File: src/rtl/rv32_mem_arbiter_pkg.sv
// rv32_mem_arbiter_pkg: shared RV32 constants plus the arbiter's response tag
// types.
//   owner_t    - which requester a memory access belongs to
//   resp_tag_t - one response-pipeline entry {valid, owner, err, is_store}
//   ERR_RDATA  - read data returned with an error response
//   addr_legal - word-aligned and inside the memory
package rv32_mem_arbiter_pkg;

  // RV32I major opcodes
  localparam logic [6:0] OPC_LOAD   = 7'b0000011;
  localparam logic [6:0] OPC_STORE  = 7'b0100011;
  localparam logic [6:0] OPC_OP_IMM = 7'b0010011;
  localparam logic [6:0] OPC_OP     = 7'b0110011;
  localparam logic [6:0] OPC_BRANCH = 7'b1100011;
  localparam logic [6:0] OPC_JAL    = 7'b1101111;

  typedef enum logic {OWN_IF = 1'b0, OWN_D = 1'b1} owner_t;

  typedef struct packed {
    logic   valid;
    owner_t owner;
    logic   err;
    logic   is_store;
  } resp_tag_t;

  localparam logic [31:0] ERR_RDATA = 32'hDEADBEEF;

  function automatic logic addr_legal(input logic [31:0] addr, input int unsigned words);
    return (addr[1:0] == 2'b00) && ({2'b00, addr[31:2]} < words);
  endfunction

endpackage

File: src/rtl/rv32_resp_pipe.sv
// rv32_resp_pipe: DEPTH-stage shift register of response tags. One entry is
// pushed every cycle (invalid when nothing was granted), so the tag leaving
// the last stage lines up with memory read data of the same access.
//   clk_i  clock
//   clr_i  synchronous clear; drops every in-flight entry
//   tag_i  tag of the access granted this cycle
//   tag_o  tag of the access granted DEPTH cycles ago
module rv32_resp_pipe
  import rv32_mem_arbiter_pkg::*;
#(
  parameter int unsigned DEPTH = 1
) (
  input  logic      clk_i,
  input  logic      clr_i,
  input  resp_tag_t tag_i,
  output resp_tag_t tag_o
);

  resp_tag_t [DEPTH-1:0] pipe_q;

  always_ff @(posedge clk_i) begin
    if (clr_i) begin
      pipe_q <= '0;
    end else begin
      pipe_q[0] <= tag_i;
      for (int i = 1; i < DEPTH; i++) pipe_q[i] <= pipe_q[i-1];
    end
  end

  assign tag_o = pipe_q[DEPTH-1];

endmodule

File: src/rtl/rv32_mem_arbiter.sv
// rv32_mem_arbiter: shares one single-port memory between instruction fetch
// (read only) and load/store. Data wins unless it has already taken
// MAX_DATA_BURST grants in a row while fetch waited. Illegal (misaligned or
// out-of-range) accesses are granted but never reach memory; they return an
// error response with ERR_RDATA.
//   clk_i, rst_i                        clock, synchronous active-high reset
//   if_req_i/if_addr_i/if_gnt_o         fetch request / address / accept
//   if_rvalid_o/if_rdata_o/if_err_o     fetch response
//   d_req_i/d_we_i/d_addr_i/d_wdata_i   data request
//   d_gnt_o                             data accept
//   d_rvalid_o/d_rdata_o/d_err_o        load response, or store error
//   mem_en_o/mem_we_o/mem_addr_o/
//   mem_wdata_o/mem_rdata_i             memory port, read data MEM_LATENCY later
module rv32_mem_arbiter
  import rv32_mem_arbiter_pkg::*;
#(
  parameter int unsigned MEM_WORDS      = 1024,
  parameter int unsigned MEM_LATENCY    = 1,
  parameter int unsigned MAX_DATA_BURST = 4,
  localparam int unsigned AW            = $clog2(MEM_WORDS)
) (
  input  logic          clk_i,
  input  logic          rst_i,
  input  logic          if_req_i,
  input  logic [31:0]   if_addr_i,
  output logic          if_gnt_o,
  output logic          if_rvalid_o,
  output logic [31:0]   if_rdata_o,
  output logic          if_err_o,
  input  logic          d_req_i,
  input  logic          d_we_i,
  input  logic [31:0]   d_addr_i,
  input  logic [31:0]   d_wdata_i,
  output logic          d_gnt_o,
  output logic          d_rvalid_o,
  output logic [31:0]   d_rdata_o,
  output logic          d_err_o,
  output logic          mem_en_o,
  output logic          mem_we_o,
  output logic [AW-1:0] mem_addr_o,
  output logic [31:0]   mem_wdata_o,
  input  logic [31:0]   mem_rdata_i
);

  localparam int unsigned BW = $clog2(MAX_DATA_BURST + 1);

  logic [BW-1:0] burst_cnt_q, burst_cnt_d;
  logic          fetch_win, any_gnt, acc_legal;
  logic [31:0]   acc_addr, rdata_sel;
  resp_tag_t     tag_in, tag_out;
  logic          rsp_live;

  // ---- grant + memory strobe (combinational, same cycle as req) ----
  always_comb begin
    fetch_win   = if_req_i && (!d_req_i || burst_cnt_q == BW'(MAX_DATA_BURST));
    if_gnt_o    = !rst_i && fetch_win;
    d_gnt_o     = !rst_i && d_req_i && !fetch_win;
    any_gnt     = if_gnt_o || d_gnt_o;
    acc_addr    = if_gnt_o ? if_addr_i : d_addr_i;
    acc_legal   = addr_legal(acc_addr, MEM_WORDS);
    mem_en_o    = any_gnt && acc_legal;
    mem_we_o    = mem_en_o && d_gnt_o && d_we_i;
    mem_addr_o  = mem_en_o ? acc_addr[AW+1:2] : '0;
    mem_wdata_o = mem_we_o ? d_wdata_i : '0;

    tag_in = '0;
    if (any_gnt) begin
      tag_in.valid    = 1'b1;
      tag_in.owner    = if_gnt_o ? OWN_IF : OWN_D;
      tag_in.err      = !acc_legal;
      tag_in.is_store = d_gnt_o && d_we_i;
    end

    // Streak of data grants only counts while fetch is actually waiting.
    burst_cnt_d = burst_cnt_q;
    if (!if_req_i || if_gnt_o) burst_cnt_d = '0;
    else if (d_gnt_o)          burst_cnt_d = burst_cnt_q + BW'(1);
  end

  always_ff @(posedge clk_i) begin
    if (rst_i) burst_cnt_q <= '0;
    else       burst_cnt_q <= burst_cnt_d;
  end

  rv32_resp_pipe #(.DEPTH(MEM_LATENCY)) u_resp_pipe (
    .clk_i (clk_i),
    .clr_i (rst_i),
    .tag_i (tag_in),
    .tag_o (tag_out)
  );

  // ---- response routing ----
  // Outputs are also gated by rst_i so the reset cycle itself shows nothing,
  // even for the entry that was sitting at the pipe exit.
  always_comb begin
    rsp_live    = tag_out.valid && !rst_i;
    rdata_sel   = tag_out.err ? ERR_RDATA : mem_rdata_i;
    if_rvalid_o = rsp_live && tag_out.owner == OWN_IF;
    // Legal stores complete silently; only their errors are reported.
    d_rvalid_o  = rsp_live && tag_out.owner == OWN_D && (!tag_out.is_store || tag_out.err);
    if_rdata_o  = if_rvalid_o ? rdata_sel : '0;
    d_rdata_o   = d_rvalid_o  ? rdata_sel : '0;
    if_err_o    = if_rvalid_o && tag_out.err;
    d_err_o     = d_rvalid_o  && tag_out.err;
  end

endmodule

File: config.mk
export PLATFORM = asap7
export DESIGN_NAME = rv32_mem_arbiter
export DESIGN_NICKNAME = d
export VERILOG_FILES = /design/src/rtl/rv32_mem_arbiter_pkg.sv /design/src/rtl/rv32_resp_pipe.sv /design/src/rtl/rv32_mem_arbiter.sv
export SDC_FILE = /design/constraint.sdc
export NUM_CORES = 1
export LEC_CHECK = 0
export BUFFER_PORTS_ARGS = -buffer_cell BUFx2_ASAP7_75t_R
export CORE_MARGIN = 1.2
export CORE_UTILIZATION = 34
export CORNER = TC
export CTS_CLUSTER_DIAMETER = 20
export DETAILED_ROUTE_END_ITERATION = 16
export PLACE_DENSITY = 0.91
export SYNTH_ARGS = -nofsm -noshare
export SYNTH_HDL_FRONTEND = slang
export SYNTH_SLANG_ARGS = --single-unit
File: constraint.sdc
# times in ps, capacitances in fF
create_clock -name clk_i -period 292 [get_ports clk_i]
set_clock_uncertainty 15 [all_clocks]
set_input_delay 29.2 -clock clk_i [delete_from_list [all_inputs] [get_ports clk_i]]
set_output_delay 29.2 -clock clk_i [all_outputs]
set_load 0.5 [all_outputs]
File: asap7_excerpts/config.mk
# Excerpt of asap7/config.mk
# A value set with ?= is a default, which the design's own settings replace.
export DONT_USE_CELLS          = *x1p*_ASAP7* *xp*_ASAP7*
export DONT_USE_CELLS          += SDF* ICG*
export IO_PLACER_H             ?= M4
export IO_PLACER_V             ?= M5
export MIN_ROUTING_LAYER       ?= M2
export MIN_CLK_ROUTING_LAYER   ?= M4
export MAX_ROUTING_LAYER       ?= M7
File: asap7_excerpts/tech.lef
# Excerpt of asap7/lef/asap7_tech_1x_201209.lef
LAYER M1
  TYPE ROUTING ;
  DIRECTION VERTICAL ;
  PITCH 0.036 ;
  WIDTH 0.018 ;
END M1
LAYER M2
  TYPE ROUTING ;
  DIRECTION HORIZONTAL ;
  WIDTH 0.018 ;
  PITCH 0.045 0.036 ;
END M2
LAYER M3
  TYPE ROUTING ;
  DIRECTION VERTICAL ;
  PITCH 0.036 ;
  WIDTH 0.018 ;
END M3
LAYER M4
  TYPE ROUTING ;
  DIRECTION HORIZONTAL ;
  PITCH 0.048 ;
  WIDTH 0.024 ;
END M4
LAYER M5
  TYPE ROUTING ;
  DIRECTION VERTICAL ;
  PITCH 0.048 ;
  WIDTH 0.024 ;
END M5
LAYER M6
  TYPE ROUTING ;
  DIRECTION HORIZONTAL ;
  PITCH 0.064 ;
  WIDTH 0.032 ;
END M6
LAYER M7
  TYPE ROUTING ;
  DIRECTION VERTICAL ;
  PITCH 0.064 ;
  WIDTH 0.032 ;
  TYPE ROUTING ;
  DIRECTION VERTICAL ;
END M7
# Excerpt of asap7/lef/asap7sc7p5t_28_R_1x_220121a.lef
SITE asap7sc7p5t
  CLASS CORE ;
  SIZE 0.054 BY 0.270 ;
END asap7sc7p5t
File: asap7_excerpts/setRC.tcl
# Excerpt of asap7/setRC.tcl
# kohm/um and fF/um, for estimates until the routed wires are extracted.
set_layer_rc -layer M2 -resistance 4.62311E-02 -capacitance 1.84542E-01
set_layer_rc -layer M3 -resistance 3.63251E-02 -capacitance 1.53955E-01
set_layer_rc -layer M4 -resistance 2.03083E-02 -capacitance 1.89434E-01
set_layer_rc -layer M5 -resistance 1.93005E-02 -capacitance 1.71593E-01
set_layer_rc -layer M6 -resistance 1.18619E-02 -capacitance 1.76146E-01
set_layer_rc -layer M7 -resistance 1.25311E-02 -capacitance 1.47030E-01
set_wire_rc -signal -resistance 3.23151E-02 -capacitance 1.73323E-01
set_wire_rc -clock -resistance 5.13971E-02 -capacitance 1.44549E-01
File: asap7_excerpts/cells.lib
/* Parts of the Liberty data used for synthesis and timing (excerpt, values as in the source). It
   holds, for a selection of cell families, the type with the most instances after synthesis of run
   1. Some cells of the worst setup path after synthesis of run 1 are included. Delay tables are
   given for some arcs of that path, cut to the rows and columns near its slews and loads. Of an
   arc's conditions, only those that set its delay on the path are kept. All files have the units
   and conditions of the first. Everything else is left out. */
/* asap7/lib/NLDM/asap7sc7p5t_INVBUF_RVT_TT_nldm_220122.lib.gz */
library (asap7sc7p5t_INVBUF_RVT_TT_nldm_211120) {
  delay_model : table_lookup;
  capacitive_load_unit (1,ff);
  leakage_power_unit : "1pW";
  time_unit : "1ps";
  voltage_unit : "1V";
  nom_temperature : 25;
  nom_voltage : 0.7;
  operating_conditions (PVT_0P7V_25C) {
    process : 1;
    temperature : 25;
    voltage : 0.7;
  }
  lu_table_template (delay_template_7x7_x1) {
    variable_1 : input_net_transition;
    variable_2 : total_output_net_capacitance;
  }
  cell (BUFx2_ASAP7_75t_R) {
    area : 0.0729;
    leakage_power () {
      value : 136.426;
    }
    pin (Y) {
      direction : output;
      function : "A";
      timing () {
        related_pin : "A";
        timing_sense : positive_unate;
        timing_type : combinational;
        cell_fall (delay_template_7x7_x1) {
          index_1 ("10, 20");
          index_2 ("2.88, 5.76, 11.52");
          values ( \
            "23.2247, 28.4881, 38.1668", \
            "26.8191, 32.0155, 41.7962" \
          );
        }
      }
    }
    pin (A) {
      direction : input;
      capacitance : 0.534279;
      rise_capacitance : 0.534279;
      fall_capacitance : 0.53423;
    }
  }
  cell (INVx1_ASAP7_75t_R) {
    area : 0.04374;
    pin (Y) {
      direction : output;
      function : "!A";
      timing () {
        related_pin : "A";
        timing_sense : negative_unate;
        timing_type : combinational;
        cell_rise (delay_template_7x7_x1) {
          index_1 ("20, 40");
          index_2 ("1.44, 2.88");
          values ( \
            "15.2686, 21.1646", \
            "20.6986, 28.2361" \
          );
        }
      }
    }
    pin (A) {
      direction : input;
      capacitance : 0.619928;
      rise_capacitance : 0.619928;
      fall_capacitance : 0.619647;
    }
  }
}
/* asap7/lib/NLDM/asap7sc7p5t_OA_RVT_TT_nldm_211120.lib.gz */
library (asap7sc7p5t_OA_RVT_TT_nldm_211120) {
  lu_table_template (delay_template_7x7_x1) {
    variable_1 : input_net_transition;
    variable_2 : total_output_net_capacitance;
  }
  cell (OA211x2_ASAP7_75t_R) {
    area : 0.11664;
    pin (Y) {
      direction : output;
      function : "(A1 * B * C) + (A2 * B * C)";
      timing () {
        related_pin : "C";
        timing_sense : positive_unate;
        timing_type : combinational;
        when : "(A1 * A2 * B)";
        cell_fall (delay_template_7x7_x1) {
          index_1 ("10, 20, 40");
          index_2 ("1.44, 2.88");
          values ( \
            "38.6479, 42.7264", \
            "42.104, 46.1781", \
            "49.774, 53.8421" \
          );
        }
      }
    }
    pin (A1) {
      direction : input;
      capacitance : 0.488092;
      rise_capacitance : 0.483123;
      fall_capacitance : 0.488092;
    }
    pin (A2) {
      direction : input;
      capacitance : 0.516908;
      rise_capacitance : 0.516651;
      fall_capacitance : 0.516908;
    }
    pin (B) {
      direction : input;
      capacitance : 0.393812;
      rise_capacitance : 0.393812;
      fall_capacitance : 0.387549;
    }
    pin (C) {
      direction : input;
      capacitance : 0.404454;
      rise_capacitance : 0.404454;
      fall_capacitance : 0.395856;
    }
  }
  cell (OA21x2_ASAP7_75t_R) {
    area : 0.10206;
    leakage_power () {
      value : 177.822;
    }
    pin (Y) {
      direction : output;
      function : "(A1 * B) + (A2 * B)";
    }
    pin (A1) {
      direction : input;
      capacitance : 0.554684;
      rise_capacitance : 0.547145;
      fall_capacitance : 0.554684;
    }
    pin (A2) {
      direction : input;
      capacitance : 0.584891;
      rise_capacitance : 0.583924;
      fall_capacitance : 0.584891;
    }
    pin (B) {
      direction : input;
      capacitance : 0.572654;
      rise_capacitance : 0.572654;
      fall_capacitance : 0.565111;
    }
  }
}
/* asap7/lib/NLDM/asap7sc7p5t_SEQ_RVT_TT_nldm_220123.lib */
library (asap7sc7p5t_SEQ_RVT_TT_nldm_220123) {
  cell (DFFHQNx1_ASAP7_75t_R) {
    area : 0.2916;
    leakage_power () {
      value : 229.737;
    }
    pin (QN) {
      direction : output;
      function : "IQN";
    }
    pin (CLK) {
      direction : input;
      capacitance : 0.474736;
      rise_capacitance : 0.474467;
      fall_capacitance : 0.474736;
    }
    pin (D) {
      direction : input;
      capacitance : 0.558822;
      rise_capacitance : 0.558822;
      fall_capacitance : 0.555706;
    }
    ff (IQN,IQNN) {
      clocked_on : "CLK";
      next_state : "!D";
    }
  }
}
/* asap7/lib/NLDM/asap7sc7p5t_SIMPLE_RVT_TT_nldm_211120.lib.gz */
library (asap7sc7p5t_SIMPLE_RVT_TT_nldm_211120) {
  lu_table_template (delay_template_7x7_x1) {
    variable_1 : input_net_transition;
    variable_2 : total_output_net_capacitance;
  }
  cell (AND3x1_ASAP7_75t_R) {
    area : 0.08748;
    leakage_power () {
      value : 100.76;
    }
    pin (Y) {
      direction : output;
      function : "(A * B * C)";
    }
    pin (A) {
      direction : input;
      capacitance : 0.589755;
      rise_capacitance : 0.589102;
      fall_capacitance : 0.589755;
    }
    pin (B) {
      direction : input;
      capacitance : 0.553015;
      rise_capacitance : 0.553015;
      fall_capacitance : 0.541101;
    }
    pin (C) {
      direction : input;
      capacitance : 0.55229;
      rise_capacitance : 0.55229;
      fall_capacitance : 0.539277;
    }
  }
  cell (AND4x2_ASAP7_75t_R) {
    area : 0.11664;
    pin (Y) {
      direction : output;
      function : "(A * B * C * D)";
      timing () {
        related_pin : "D";
        timing_sense : positive_unate;
        timing_type : combinational;
        cell_rise (delay_template_7x7_x1) {
          index_1 ("10, 20, 40");
          index_2 ("1.44, 2.88, 5.76");
          values ( \
            "36.7973, 41.5265, 49.1926", \
            "38.3768, 43.1163, 50.7862", \
            "41.1233, 45.8647, 53.5304" \
          );
        }
      }
    }
    pin (A) {
      direction : input;
      capacitance : 0.594102;
      rise_capacitance : 0.593134;
      fall_capacitance : 0.594102;
    }
    pin (B) {
      direction : input;
      capacitance : 0.551155;
      rise_capacitance : 0.551155;
      fall_capacitance : 0.540222;
    }
    pin (C) {
      direction : input;
      capacitance : 0.548683;
      rise_capacitance : 0.548683;
      fall_capacitance : 0.536434;
    }
    pin (D) {
      direction : input;
      capacitance : 0.565816;
      rise_capacitance : 0.565816;
      fall_capacitance : 0.553128;
    }
  }
  cell (NOR2x1_ASAP7_75t_R) {
    area : 0.08748;
    pin (Y) {
      direction : output;
      function : "(!A * !B)";
      timing () {
        related_pin : "B";
        timing_sense : negative_unate;
        timing_type : combinational;
        cell_fall (delay_template_7x7_x1) {
          index_1 ("20, 40");
          index_2 ("0.72, 1.44, 2.88");
          values ( \
            "11.6821, 14.8341, 19.867", \
            "15.2783, 19.5744, 26.2043" \
          );
        }
      }
    }
    pin (A) {
      direction : input;
      capacitance : 1.00136;
      rise_capacitance : 0.963743;
      fall_capacitance : 1.00136;
    }
    pin (B) {
      direction : input;
      capacitance : 1.01718;
      rise_capacitance : 1.01718;
      fall_capacitance : 1.01471;
    }
  }
  cell (OR4x1_ASAP7_75t_R) {
    area : 0.10206;
    leakage_power () {
      value : 88.8269;
    }
    pin (Y) {
      direction : output;
      function : "(A) + (B) + (C) + (D)";
    }
    pin (A) {
      direction : input;
      capacitance : 0.596175;
      rise_capacitance : 0.596175;
      fall_capacitance : 0.592498;
    }
    pin (B) {
      direction : input;
      capacitance : 0.551855;
      rise_capacitance : 0.541074;
      fall_capacitance : 0.551855;
    }
    pin (C) {
      direction : input;
      capacitance : 0.547777;
      rise_capacitance : 0.537029;
      fall_capacitance : 0.547777;
    }
    pin (D) {
      direction : input;
      capacitance : 0.567232;
      rise_capacitance : 0.554792;
      fall_capacitance : 0.567232;
    }
  }
}
# After elaboration in Yosys (flattened, before gate mapping)

Cells that the tools add are included.

Bits of input ports: 133
Register bits after elaboration: 7
Word-level logic and storage cells: 46
Output and inout bits: 114

Reduce and logical (&&, ||, !) cells: 28
Add/subtract/negate cells: 1
Bitwise gates (word level): 2
Muxes and demuxes: 8
Eq/ne operators: 1
Magnitude comparators: 1

Operator list:

| cell                 | count |
|---|---|
| $mux 32              | 5 |
| $lt 30x11->1 const B | 1 |
| $logic_and 1x1->1    | 15 |
| $mux 10              | 1 |
| $logic_not 1->1      | 6 |
| $logic_or 1x1->1     | 4 |
| $mux 4               | 1 |
| $reduce_or 2->1      | 2 |
| $add 3x1->3 const B  | 1 |
| $eq 3x3->1 const B   | 1 |
| $logic_not 2->1      | 1 |
| $not 1->1            | 2 |
| $mux 1               | 1 |

# Longest topological paths before layout

Gate-level depths: netlist of run 1.

Word-level depth: 11
Gate-level depth with buffers: 7
Mapped depth without buffers: 6

# Cells and area by module

Synthesis of run 1 repeated with hierarchy kept, for this count alone.

Cell total of the unflattened synthesis: 221
Area, all modules: 22.832 µm²

By module, submodules not included:

| module           | times used | seq. area each (µm²) | area an instance (µm²) | cells an instance |
|---|---|---|---|---|
| rv32_mem_arbiter | 1          | 0.875                | 20.820                 | 208 |
| rv32_resp_pipe   | 1          | 1.166                | 2.012                  | 13 |

# Worst setup path after synthesis of run 1

Ideal clock, no wire load.

Kind: reg2out
Start point: reg burst_cnt_q[2]
End point: out mem_wdata_o[10]
Required time: 247.8 ps
Cell stages (with the launch flop): 7
Buffers on the path: 1
Path slack: 8.4 ps
Arrival time: 239.4 ps
Cell sequence: DFFHQNx1 INVx1 AND4x2 NOR2x1 AND2x2 BUFx2 OA211x2

Elaborated cells on any way between the ends: 15
Those cells by class: order compare: 1; eq/ne: 1; mux: 2; reduce/logical: 11

RTL lines:

| element                           | line                   | source |
|---|---|---|
| start, declared                   | rv32_mem_arbiter.sv:47 | `logic [BW-1:0] burst_cnt_q, burst_cnt_d;` |
| start signal, assigned            | rv32_mem_arbiter.sv:82 | `else burst_cnt_q <= burst_cnt_d;` |
| $eq 3x3->1 *                      | rv32_mem_arbiter.sv:55 | `fetch_win = if_req_i && (!d_req_i \|\| burst_cnt_q == BW'(MAX_DATA_BURST));` |
| $logic_or 1x1->1 *                | rv32_mem_arbiter.sv:55 |  |
| $logic_and 1x1->1 *               | rv32_mem_arbiter.sv:55 |  |
| $logic_not 1->1 *                 | rv32_mem_arbiter.sv:57 | `d_gnt_o = !rst_i && d_req_i && !fetch_win;` |
| $logic_and 1x1->1 *               | rv32_mem_arbiter.sv:57 |  |
| net d_gnt_o                       | rv32_mem_arbiter.sv:34 | `output logic d_gnt_o,` |
| $logic_or 1x1->1                  | rv32_mem_arbiter.sv:58 | `any_gnt = if_gnt_o \|\| d_gnt_o;` |
| $logic_and 1x1->1                 | rv32_mem_arbiter.sv:61 | `mem_en_o = any_gnt && acc_legal;` |
| $logic_and 1x1->1 * (2 in series) | rv32_mem_arbiter.sv:62 | `mem_we_o = mem_en_o && d_gnt_o && d_we_i;` |
| $mux 32 *                         | rv32_mem_arbiter.sv:64 | `mem_wdata_o = mem_we_o ? d_wdata_i : '0;` |
| end, declared                     | rv32_mem_arbiter.sv:41 | `output logic [31:0] mem_wdata_o,` |

Mark *: on every way through the listed nets, which the timed path passes. The rest lies on a longest branch.

# Final worst setup path of run 1

Start point: reg burst_cnt_q[2]
End point: out mem_addr_o[2]

Longest elaborated chain between the ends: 9
Elaborated cells on any way between the ends: 13
Those cells by class: order compare: 1; eq/ne: 1; mux: 2; reduce/logical: 9

RTL lines:

| element                                                | line                       | source |
|---|---|---|
| $eq 3x3->1 *                                           | rv32_mem_arbiter.sv:55     |  |
| $logic_or 1x1->1 *                                     | rv32_mem_arbiter.sv:55     |  |
| $logic_and 1x1->1 *                                    | rv32_mem_arbiter.sv:55     |  |
| $logic_and 1x1->1                                      | rv32_mem_arbiter.sv:56     | `if_gnt_o = !rst_i && fetch_win;` |
| $mux 32                                                | rv32_mem_arbiter.sv:59     | `acc_addr = if_gnt_o ? if_addr_i : d_addr_i;` |
| $lt 30x11->1 / $logic_not 2->1 (equally long branches) | rv32_mem_arbiter_pkg.sv:29 | `return (addr[1:0] == 2'b00) && ({2'b00, addr[31:2]} < words);` |
| $logic_and 1x1->1                                      | rv32_mem_arbiter_pkg.sv:29 |  |
| $logic_and 1x1->1                                      | rv32_mem_arbiter.sv:61     |  |
| $mux 10 *                                              | rv32_mem_arbiter.sv:63     | `mem_addr_o = mem_en_o ? acc_addr[AW+1:2] : '0;` |
| end, declared                                          | rv32_mem_arbiter.sv:40     | `output logic [AW-1:0] mem_addr_o,` |

Mark *: on every way between the ends. The rest lies on a longest branch, timed or not.

# Cells and area after synthesis of run 1, for the excerpt's cell types

Cells by type:

| library cell                  | count | area (µm²) |
|---|---|---|
| OA21x2                        | 59    | 6.022 |
| OA211x2                       | 35    | 4.082 |
| AND3x1                        | 29    | 2.537 |
| BUFx2                         | 22    | 1.604 |
| DFFHQNx1                      | 7     | 2.041 |
| OR4x1                         | 7     | 0.714 |
| INVx1                         | 7     | 0.306 |
| NOR2x1                        | 3     | 0.262 |
| AND4x2                        | 1     | 0.117 |
| types not in the excerpt (17) | 46    | 4.972 |
| total                         | 216   | 22.657 |

# Worst setup path after synthesis of run 1, arc by arc

Ideal clock, no wire load.

Kind: reg2out
Clock arrival at the launching flip-flop: 0.0 ps

Arc by arc:

| library cell | timing arc | transitions  | input transition (ps) | fanout | load capacitance (fF) | cell delay (ps) |
|---|---|---|---|---|---|---|
| DFFHQNx1     | CLK -> QN  | rise -> fall | 0.0                   | 4      | 3.16                  | 58.4 |
| INVx1        | A -> Y     | fall -> rise | 36.8                  | 3      | 2.16                  | 23.4 |
| AND4x2       | D -> Y     | rise -> rise | 27.8                  | 3      | 2.57                  | 43.2 |
| NOR2x1       | B -> Y     | rise -> fall | 22.4                  | 4      | 2.08                  | 17.7 |
| AND2x2       | B -> Y     | fall -> fall | 23.7                  | 7      | 3.66                  | 30.1 |
| BUFx2        | A -> Y     | fall -> fall | 17.2                  | 10     | 3.96                  | 27.8 |
| OA211x2      | C -> Y     | fall -> fall | 17.9                  | 1      | 0.50                  | 38.7 |

Arrival time: 239.4 ps
Required time: 247.8 ps
Path slack: 8.4 ps

==> impl_summary.log, run 1 <==
INFO  metric grt_first_pass_wirelength = between 1500 and 2000 um
INFO  metric synth_cell_types = 26
INFO  metric syn-num-nets = 349
INFO  metric clk_network_pwr_share = 18.0%
INFO  metric fmax = between 3000 and 4000 MHz
INFO  metric finalMaxSlewViolations = 0
INFO  metric yosysSeqAreaShare = 9.01%
INFO  metric latest_clock_arrival_within_the_worst_skew_pair = 37 ps
INFO  metric seqPwrFrac = a little under a quarter
INFO  metric power_density_over_the_cells = ~3000 nW/um^2
INFO  metric drc_errors = 0
INFO  metric worst_path_maximum_fanout = 5
INFO  metric switchingPower = 0.0424 mW
INFO  metric residual_antenna_violating_net_count_after_detailed_routing = 0
INFO  metric final.setup.worst_slack = -34.3 ps
INFO  metric post_syn_instances = between 200 and 250
INFO  metric yosys.area_share.adder = 0%
INFO  metric cp.arrival = 282 ps
INFO  metric totalWireLength = 1120 um
INFO  metric first_global_vias = 3244
INFO  metric pin_count_of_the_biggest_net_entering_global_routing = 51
INFO  metric leading_post_synthesis_cells_by_cell_area = OA21x2_ASAP7_75t_R 27%, OA211x2_ASAP7_75t_R 18%, AND3x1_ASAP7_75t_R 11%
INFO  metric critical_path.endpoint_type = output port
INFO  metric globalplace.congestion = 0.606
INFO  metric syn_area = 22.7 sq um
INFO  metric numPlacedInstances = 511
INFO  metric post_synth_xor_area_fraction = under 10%
INFO  metric number_of_hold_violations_in_the_final_report = 0
INFO  metric critical_path_class = reg2out
INFO  metric io_buffer_count = 246
INFO  metric grt_usage = 11.2%
INFO  metric grt_setup_unrepaired = true
INFO  metric timing.max_cap.violations = 0
INFO  metric timing.slew.headroom = about two thirds
INFO  metric internal-power = 0.0904 mW
INFO  metric wire_per_inst = 2.13 um
INFO  metric die-height = ~11 um
INFO  metric power_frac_comb = slightly below 60%
INFO  metric worst_hold_path_type = in2reg
INFO  metric clk_pin_slew = 15 ps
INFO  metric total_grt_overflow = 0
INFO  metric synth_comb_area_leader = compound AO/OA/AOI/OAI gates
INFO  metric detailed_place_hpwl = between 900 and 1000 um
INFO  metric clock_path_buffers = 2
INFO  metric required = 248 ps
INFO  metric worst_slew_pin_slew = 110 ps
INFO  metric vdd_ir_drop_max = 0.000946 V
INFO  metric power_switching_share = a little under a third
INFO  metric synth_compound_area_share = 48.4%
INFO  metric post-route-min-period = approximately 330 ps
INFO  metric outcome = complete, but fails checks
INFO  metric boundaryPins = 247
INFO  metric drt_iter0_markers = 102
INFO  metric via_count = 3416
INFO  metric synth_area_per_cell = 0.105 sq um
INFO  metric cts.sinks = 7
INFO  metric numCtsBuffers = 3
INFO  metric design.die.area = 112 sq um
INFO  metric non_filler_cells_in_the_finished_layout = 526
INFO  metric total_leakage_power = ~55 nW
INFO  metric area_growth = 95.3%
INFO  metric synth_top_area_share = about a quarter
INFO  metric first_pass_iteration_count_of_the_detailed_router = 3
INFO  metric floorplan_core_area = between 60 and 70 sq um
INFO  metric final-setup-viol-count = 44
INFO  metric flip_flop_and_latch_count_after_synthesis = 7
INFO  metric placement_rows = 29
INFO  metric initial_cell_density_of_the_core = 35.7%
INFO  metric detail_route.vias_per_cell = 6.49
INFO  metric dieWidth = 10.6 um
INFO  metric layout.core_utilization = 69.8%
INFO  metric drive_gt1_share = approximately 86%
INFO  metric num-nets-final = 602
INFO  metric ctsHtreeMaxLevel = 1
INFO  metric antenna_cells = 0
INFO  metric final_min_period_over_clock_period = 112%
INFO  metric critPathLaunchType = flip-flop
INFO  metric clockRootBuffer = BUFx2_ASAP7_75t_R
INFO  metric netlist.top_cell.by_area = OA21x2_ASAP7_75t_R
INFO  metric synth.yosys.warnings = 1
INFO  metric synth_simple_gate_area_share = a little under a third
INFO  metric tritoncts = done
INFO  metric violations = negative setup slack
final cells by class:
cell class / count / area, sq um
timing repair buffer: 273 / 21.2
fill: 337 / 19.2
multi-input combinational: 176 / 18.6
sequential: 7 / 2.04
tap: 58 / 1.69
inverter: 8 / 0.394
clock buffer: 4 / 0.292
Yosys cell counts:
| cell type | n |
|---|---|
| OR4x1_ASAP7_75t_R | 7 |
| OA31x2_ASAP7_75t_R | 1 |
| AND4x2_ASAP7_75t_R | 1 |
| BUFx6f_ASAP7_75t_R | 1 |
| AOI22x1_ASAP7_75t_R | 1 |
| AND3x1_ASAP7_75t_R | 29 |
| OA211x2_ASAP7_75t_R | 35 |
| NAND2x1_ASAP7_75t_R | 3 |
| DFFHQNx1_ASAP7_75t_R | 7 |
| NOR2x2_ASAP7_75t_R | 1 |
| AO31x2_ASAP7_75t_R | 1 |
| NOR3x2_ASAP7_75t_R | 1 |
| INVx2_ASAP7_75t_R | 1 |
| OR3x1_ASAP7_75t_R | 5 |
| BUFx3_ASAP7_75t_R | 3 |
| BUFx4f_ASAP7_75t_R | 1 |
| XOR2x2_ASAP7_75t_R | 2 |
| OR2x2_ASAP7_75t_R | 2 |
| INVx1_ASAP7_75t_R | 7 |
| OR4x2_ASAP7_75t_R | 1 |
| AND2x2_ASAP7_75t_R | 15 |
| OA21x2_ASAP7_75t_R | 59 |
| NOR2x1_ASAP7_75t_R | 3 |
| BUFx2_ASAP7_75t_R | 22 |
| AO21x1_ASAP7_75t_R | 3 |
| OR5x1_ASAP7_75t_R | 4 |
stage by stage:
step	cell area [sq um]	hold slack [ps]	setup TNS [ps]	total power, mW	setup WS, ps
after floorplan	22.7	29.1	0	0.0635	8.42
after global placement	41.8	63.2	-760	0.105	-23.0
after detailed placement	41.8	63.6	-829	0.107	-25.4
after CTS	43.8	21.6	-1205	0.132	-32.9
after global routing	44.3	21.5	-1669	0.138	-42.7
final	44.3	22.3	-1311	0.133	-34.3
critical path, cell delays in order, from the launching register on:
cell and delay (ps):
DFFHQNx1_ASAP7_75t_R 60, INVx2_ASAP7_75t_R 15, AND4x2_ASAP7_75t_R 23, BUFx3_ASAP7_75t_R 19, OR4x2_ASAP7_75t_R 41, AOI22x1_ASAP7_75t_R 21, BUFx3_ASAP7_75t_R 26, OA21x2_ASAP7_75t_R 22
BUFx3_ASAP7_75t_R 16
layer usage:
| metal | up-vias | track usage, % | wire, um |
|---|---|---|---|
| M1 | 1322 | - | - |
| M2 | 1655 | 21.0 | 358 |
| M3 | 339 | 21.3 | 481 |
| M4 | 100 | 7.08 | 185 |
| M5 | 0 | 5.65 | 97 |
| M6 | 0 | 0 | 0 |
| M7 | - | 0 | 0 |
what timing repair did:
action | 4_1_cts | 5_1_grt
setup buffers | 7 | 0
hold buffers | 0 | 0
pin swaps | 6 | 3
gates cloned | 3 | 1
gates resized for setup | 39 | 16
endpoints found under the hold margin | 0 | 0
setup endpoints to repair | 44 | 76
power by group through the flow:
stage                     registers (mW)  clock network (mW)  logic [mW]
after global placement            0.0312                   0      0.0740
after global routing              0.0306              0.0251      0.0820
final                             0.0305              0.0239      0.0784
after floorplan                   0.0312                   0      0.0322
after detailed placement          0.0313                   0      0.0753
after CTS                         0.0304              0.0243      0.0777
registers in the layout (all words and copies together), names as in the netlist:
register,flops
u_resp_pipe.tag_o,4
burst_cnt_q,3
path summary, 6_finish.rpt:
path                            slack [ps]                    to           start  cells after the start
worst max register to register          56  u_resp_pipe.tag_o[0]  burst_cnt_q[2]                      6
worst min register to register          85        burst_cnt_q[0]  burst_cnt_q[2]                      2
worst max-delay path                   -34         mem_addr_o[2]  burst_cnt_q[2]                      8
worst min-delay path                    22        burst_cnt_q[1]         d_req_i                      3
cells by family (layout without fill, tap and decap cells):
kind of cell           after synthesis  in the layout
XOR/XNOR                             2              2
AO/OA/AOI/OAI                      100            101
AND/OR/NAND/NOR                     72             73
flip-flops                           7              7
buffers and inverters               35            285
placed cells by master, fill, tap and decap left out:
| cell | count |
|---|---|
| AND3x1_ASAP7_75t_R | 29 |
| OA31x2_ASAP7_75t_R | 1 |
| AND4x2_ASAP7_75t_R | 1 |
| OA211x2_ASAP7_75t_R | 36 |
| XOR2x2_ASAP7_75t_R | 2 |
| AOI22x1_ASAP7_75t_R | 1 |
| NOR2x2_ASAP7_75t_R | 1 |
| OR5x1_ASAP7_75t_R | 4 |
| BUFx6f_ASAP7_75t_R | 6 |
| AND2x2_ASAP7_75t_R | 13 |
| NAND2x2_ASAP7_75t_R | 1 |
| OR4x2_ASAP7_75t_R | 1 |
| INVx1_ASAP7_75t_R | 5 |
| AND2x4_ASAP7_75t_R | 2 |
| BUFx3_ASAP7_75t_R | 62 |
| INVx2_ASAP7_75t_R | 3 |
| OA21x2_ASAP7_75t_R | 59 |
| OR3x1_ASAP7_75t_R | 5 |
| NOR3x2_ASAP7_75t_R | 1 |
| DFFHQNx1_ASAP7_75t_R | 7 |
| BUFx2_ASAP7_75t_R | 209 |
| AO31x2_ASAP7_75t_R | 1 |
| NOR2x1_ASAP7_75t_R | 3 |
| OR2x2_ASAP7_75t_R | 2 |
| AO21x1_ASAP7_75t_R | 3 |
| OR4x1_ASAP7_75t_R | 7 |
| AND2x6_ASAP7_75t_R | 1 |
| NAND2x1_ASAP7_75t_R | 2 |
No activity file was read; power rests on OpenSTA's default activity.
==> run 2, diff against run 1 <==
--- a/config.mk
+++ b/config.mk
@@ -6,6 +6,7 @@
 export NUM_CORES = 1
 export LEC_CHECK = 0
 export BUFFER_PORTS_ARGS = -buffer_cell BUFx2_ASAP7_75t_R
+export CORE_ASPECT_RATIO = 0.9
 export CORE_MARGIN = 1.2
 export CORE_UTILIZATION = 34
 export CORNER = TC
==> impl_summary.log, run 2 (same netlist as run 1, synthesis figures left out) <==
INFO  metric vdd_ir_drop_max = 0.000921 V (was 0.000946 V)
INFO  metric number_of_hold_violations_in_the_final_report = 0 (unchanged)
INFO  metric clk_pin_slew = 15 ps (about the same)
INFO  metric wirelength_m2 = 378 um (was 358 um)
INFO  metric latest_clock_arrival_within_the_worst_skew_pair = 37 ps (about the same)
INFO  metric power_density_over_the_cells = 2990 nW/um^2 (was 3000 nW/um^2)
INFO  metric grt_first_pass_wirelength = 1610 um (was 1620 um)
INFO  metric worst_hold_path_type = in2reg (unchanged)
INFO  metric cts.sinks = 7 (unchanged)
INFO  metric report.power.total = 0.132 mW (was 0.133 mW)
INFO  metric drt_iter0_markers = 109 (was 102)
INFO  metric first_pass_iteration_count_of_the_detailed_router = 3 (unchanged)
INFO  metric mostFrequentLayoutCell = BUFx2_ASAP7_75t_R (unchanged)
INFO  metric die-height = 10.1 um (was 10.6 um)
INFO  metric area_growth = 95.4% (was 95.3%)
INFO  metric largest_register_ffs = 4 (unchanged)
INFO  metric final_setup_tns = -1457 ps (was -1311 ps)
INFO  metric drc_errors = 0 (unchanged)
INFO  metric finalMaxSlewViolations = 0 (unchanged)
INFO  metric worst_slew_pin_slew = 108 ps (was 110 ps)
INFO  metric critPathLaunchType = flip-flop (unchanged)
INFO  metric numCtsBuffers = 3 (unchanged)
INFO  metric timing.max_cap.violations = 0 (unchanged)
INFO  metric final.setup.worst_slack = -36.7 ps (was -34.3 ps)
INFO  metric floorplan_core_area = 64.5 sq um (was 63.4 sq um)
INFO  metric required = 248 ps (about the same)
INFO  metric clockRootBuffer = BUFx2_ASAP7_75t_R (unchanged)
INFO  metric holdPathStages = 3 (unchanged)
INFO  metric most-common-layout-cells = 207 x BUFx2_ASAP7_75t_R, 59 x OA21x2_ASAP7_75t_R, 59 x BUFx3_ASAP7_75t_R (was 209 x BUFx2_ASAP7_75t_R, 62 x BUFx3_ASAP7_75t_R, 59 x OA21x2_ASAP7_75t_R)
INFO  metric fmax = 3040 MHz (was 3060 MHz)
INFO  metric violations = negative setup slack (unchanged)
INFO  metric residual_antenna_violating_net_count_after_detailed_routing = 0 (unchanged)
INFO  metric drive_gt1_share = 86.1% (was 85.9%)
INFO  metric critical_path_class = reg2out (unchanged)
INFO  metric via_count = 3438 (was 3416)
INFO  metric dieWidth = 11.0 um (was 10.6 um)
INFO  metric layout.core_utilization = 68.6% (was 69.8%)
INFO  metric non_filler_cells_in_the_finished_layout = 522 (was 526)
INFO  metric detail_route.vias_per_cell = 6.59 (was 6.49)
INFO  metric design.die.area = 112 sq um (about the same)
INFO  metric io_buffer_count = 246 (unchanged)
INFO  metric num-nets-final = 600 (was 602)
INFO  metric total_grt_overflow = 0 (unchanged)
INFO  metric timing.slew.headroom = 66.3% (was 65.6%)
INFO  metric final_min_period_over_clock_period = 113% (was 112%)
INFO  metric antenna_cells = 0 (unchanged)
INFO  metric initial_cell_density_of_the_core = 35.1% (was 35.7%)
INFO  metric outcome = complete, but fails checks (unchanged)
INFO  metric ctsHtreeMaxLevel = 1 (unchanged)
INFO  metric critical_path.endpoint_type = output port (unchanged)
INFO  metric wire_per_inst = 2.14 um (was 2.13 um)
INFO  metric final_design_area_excluding_fillers = 44.3 sq um (about the same)
INFO  metric worst-r2r-cell-count = 6 (unchanged)
INFO  metric numPlacedInstances = 508 (was 511)
INFO  metric tritoncts = done (unchanged)
INFO  metric grt_setup_unrepaired = true (unchanged)
INFO  metric post-route-min-period = 329 ps (was 326 ps)
INFO  metric dp_worst_setup_slack = -25.7 ps (was -25.4 ps)
INFO  metric boundaryPins = 247 (unchanged)
INFO  metric detailroute.wirelength.m3 = 467 um (was 481 um)
INFO  metric clock_path_buffers = 2 (unchanged)
INFO  metric grt_usage = 11.2% (about the same)
INFO  metric placement_rows = 28 (was 29)
INFO  metric totalWireLength = 1120 um (about the same)
INFO  metric routed-wl-m4 = 180 um (was 185 um)
INFO  metric worst_path_maximum_fanout = 11 (was 5)
INFO  metric pin_count_of_the_biggest_net_entering_global_routing = 51 (unchanged)
INFO  metric total_leakage_power = 55.4 nW (was 55.1 nW)
INFO  metric first_global_vias = 3188 (was 3244)
INFO  metric final-setup-viol-count = 44 (unchanged)
INFO  metric cp.arrival = 285 ps (was 282 ps)
INFO  metric cts-hold-fix-buffers = 0 (unchanged)
INFO  metric whs = 20.7 ps (was 22.3 ps)
INFO  metric detailed_place_hpwl = 932 um (was 950 um)
INFO  metric detailed_place.area = 41.7 sq um (was 41.8 sq um)
INFO  metric globalplace.congestion = 0.577 (was 0.606)
INFO  metric maxUsedRoutingLayer = M5 (unchanged)
-- run 2: changes by cell type in the layout (fill, tap and decap cells not counted) --
cell | before | now
NOR2x2_ASAP7_75t_R | 1 | 2
BUFx2_ASAP7_75t_R | 209 | 207
BUFx3_ASAP7_75t_R | 62 | 59
NOR2x1_ASAP7_75t_R | 3 | 2
AND2x4_ASAP7_75t_R | 2 | 3
INVx2_ASAP7_75t_R | 3 | 2
INVx3_ASAP7_75t_R | 0 | 1
BUFx6f_ASAP7_75t_R | 6 | 7
BUFx4f_ASAP7_75t_R | 0 | 1
-- run 2: worst paths after layout --
kind | start | end | slack, ps
max reg2reg | burst_cnt_q[1] | u_resp_pipe.tag_o[1] | 59
max | burst_cnt_q[2] | mem_addr_o[6] | -37
min | d_req_i | u_resp_pipe.tag_o[2] | 21
min reg2reg | burst_cnt_q[2] | burst_cnt_q[0] | 84
-- run 2: critical path, stage by stage (launching register included) --
cell and delay, ps:
DFFHQNx1_ASAP7_75t_R 59, INVx2_ASAP7_75t_R 15, AND4x2_ASAP7_75t_R 26, BUFx3_ASAP7_75t_R 21, OR4x2_ASAP7_75t_R 43, AOI22x1_ASAP7_75t_R 18, BUFx6f_ASAP7_75t_R 24, OA21x2_ASAP7_75t_R 23
BUFx3_ASAP7_75t_R 16
-- run 2: cell type report --
class                   count  area, sq um
fillers                   387         20.2
well taps                  56         1.63
repair buffers            270         21.1
flip-flops and latches      7         2.04
clock buffers               4        0.292
multi-input cells         177         18.8
inverters                   8        0.408
-- run 2: timing repair --
action,in CTS,in global routing
cloned,6,1
setup endpoints to repair,44,76
resized for setup,49,13
pin swaps,12,11
setup buffers,3,0
-- run 2: routing by layer --
metal	up-vias	global-route usage, %
M7	-	0
M6	0	0
M5	0	5.10
M4	98	7.23
M3	331	20.6
M2	1690	21.9
M1	1319	-
-- run 2: where the power goes --
| part | switching [mW] | internal (mW) | leakage, nW |
|---|---|---|---|
| clock network | 0.00997 | 0.0138 | 0.273 |
| logic | 0.0314 | 0.0466 | 53.6 |
| registers | 0.000857 | 0.0297 | 1.57 |
| total | 0.0423 | 0.0900 | 55.4 |
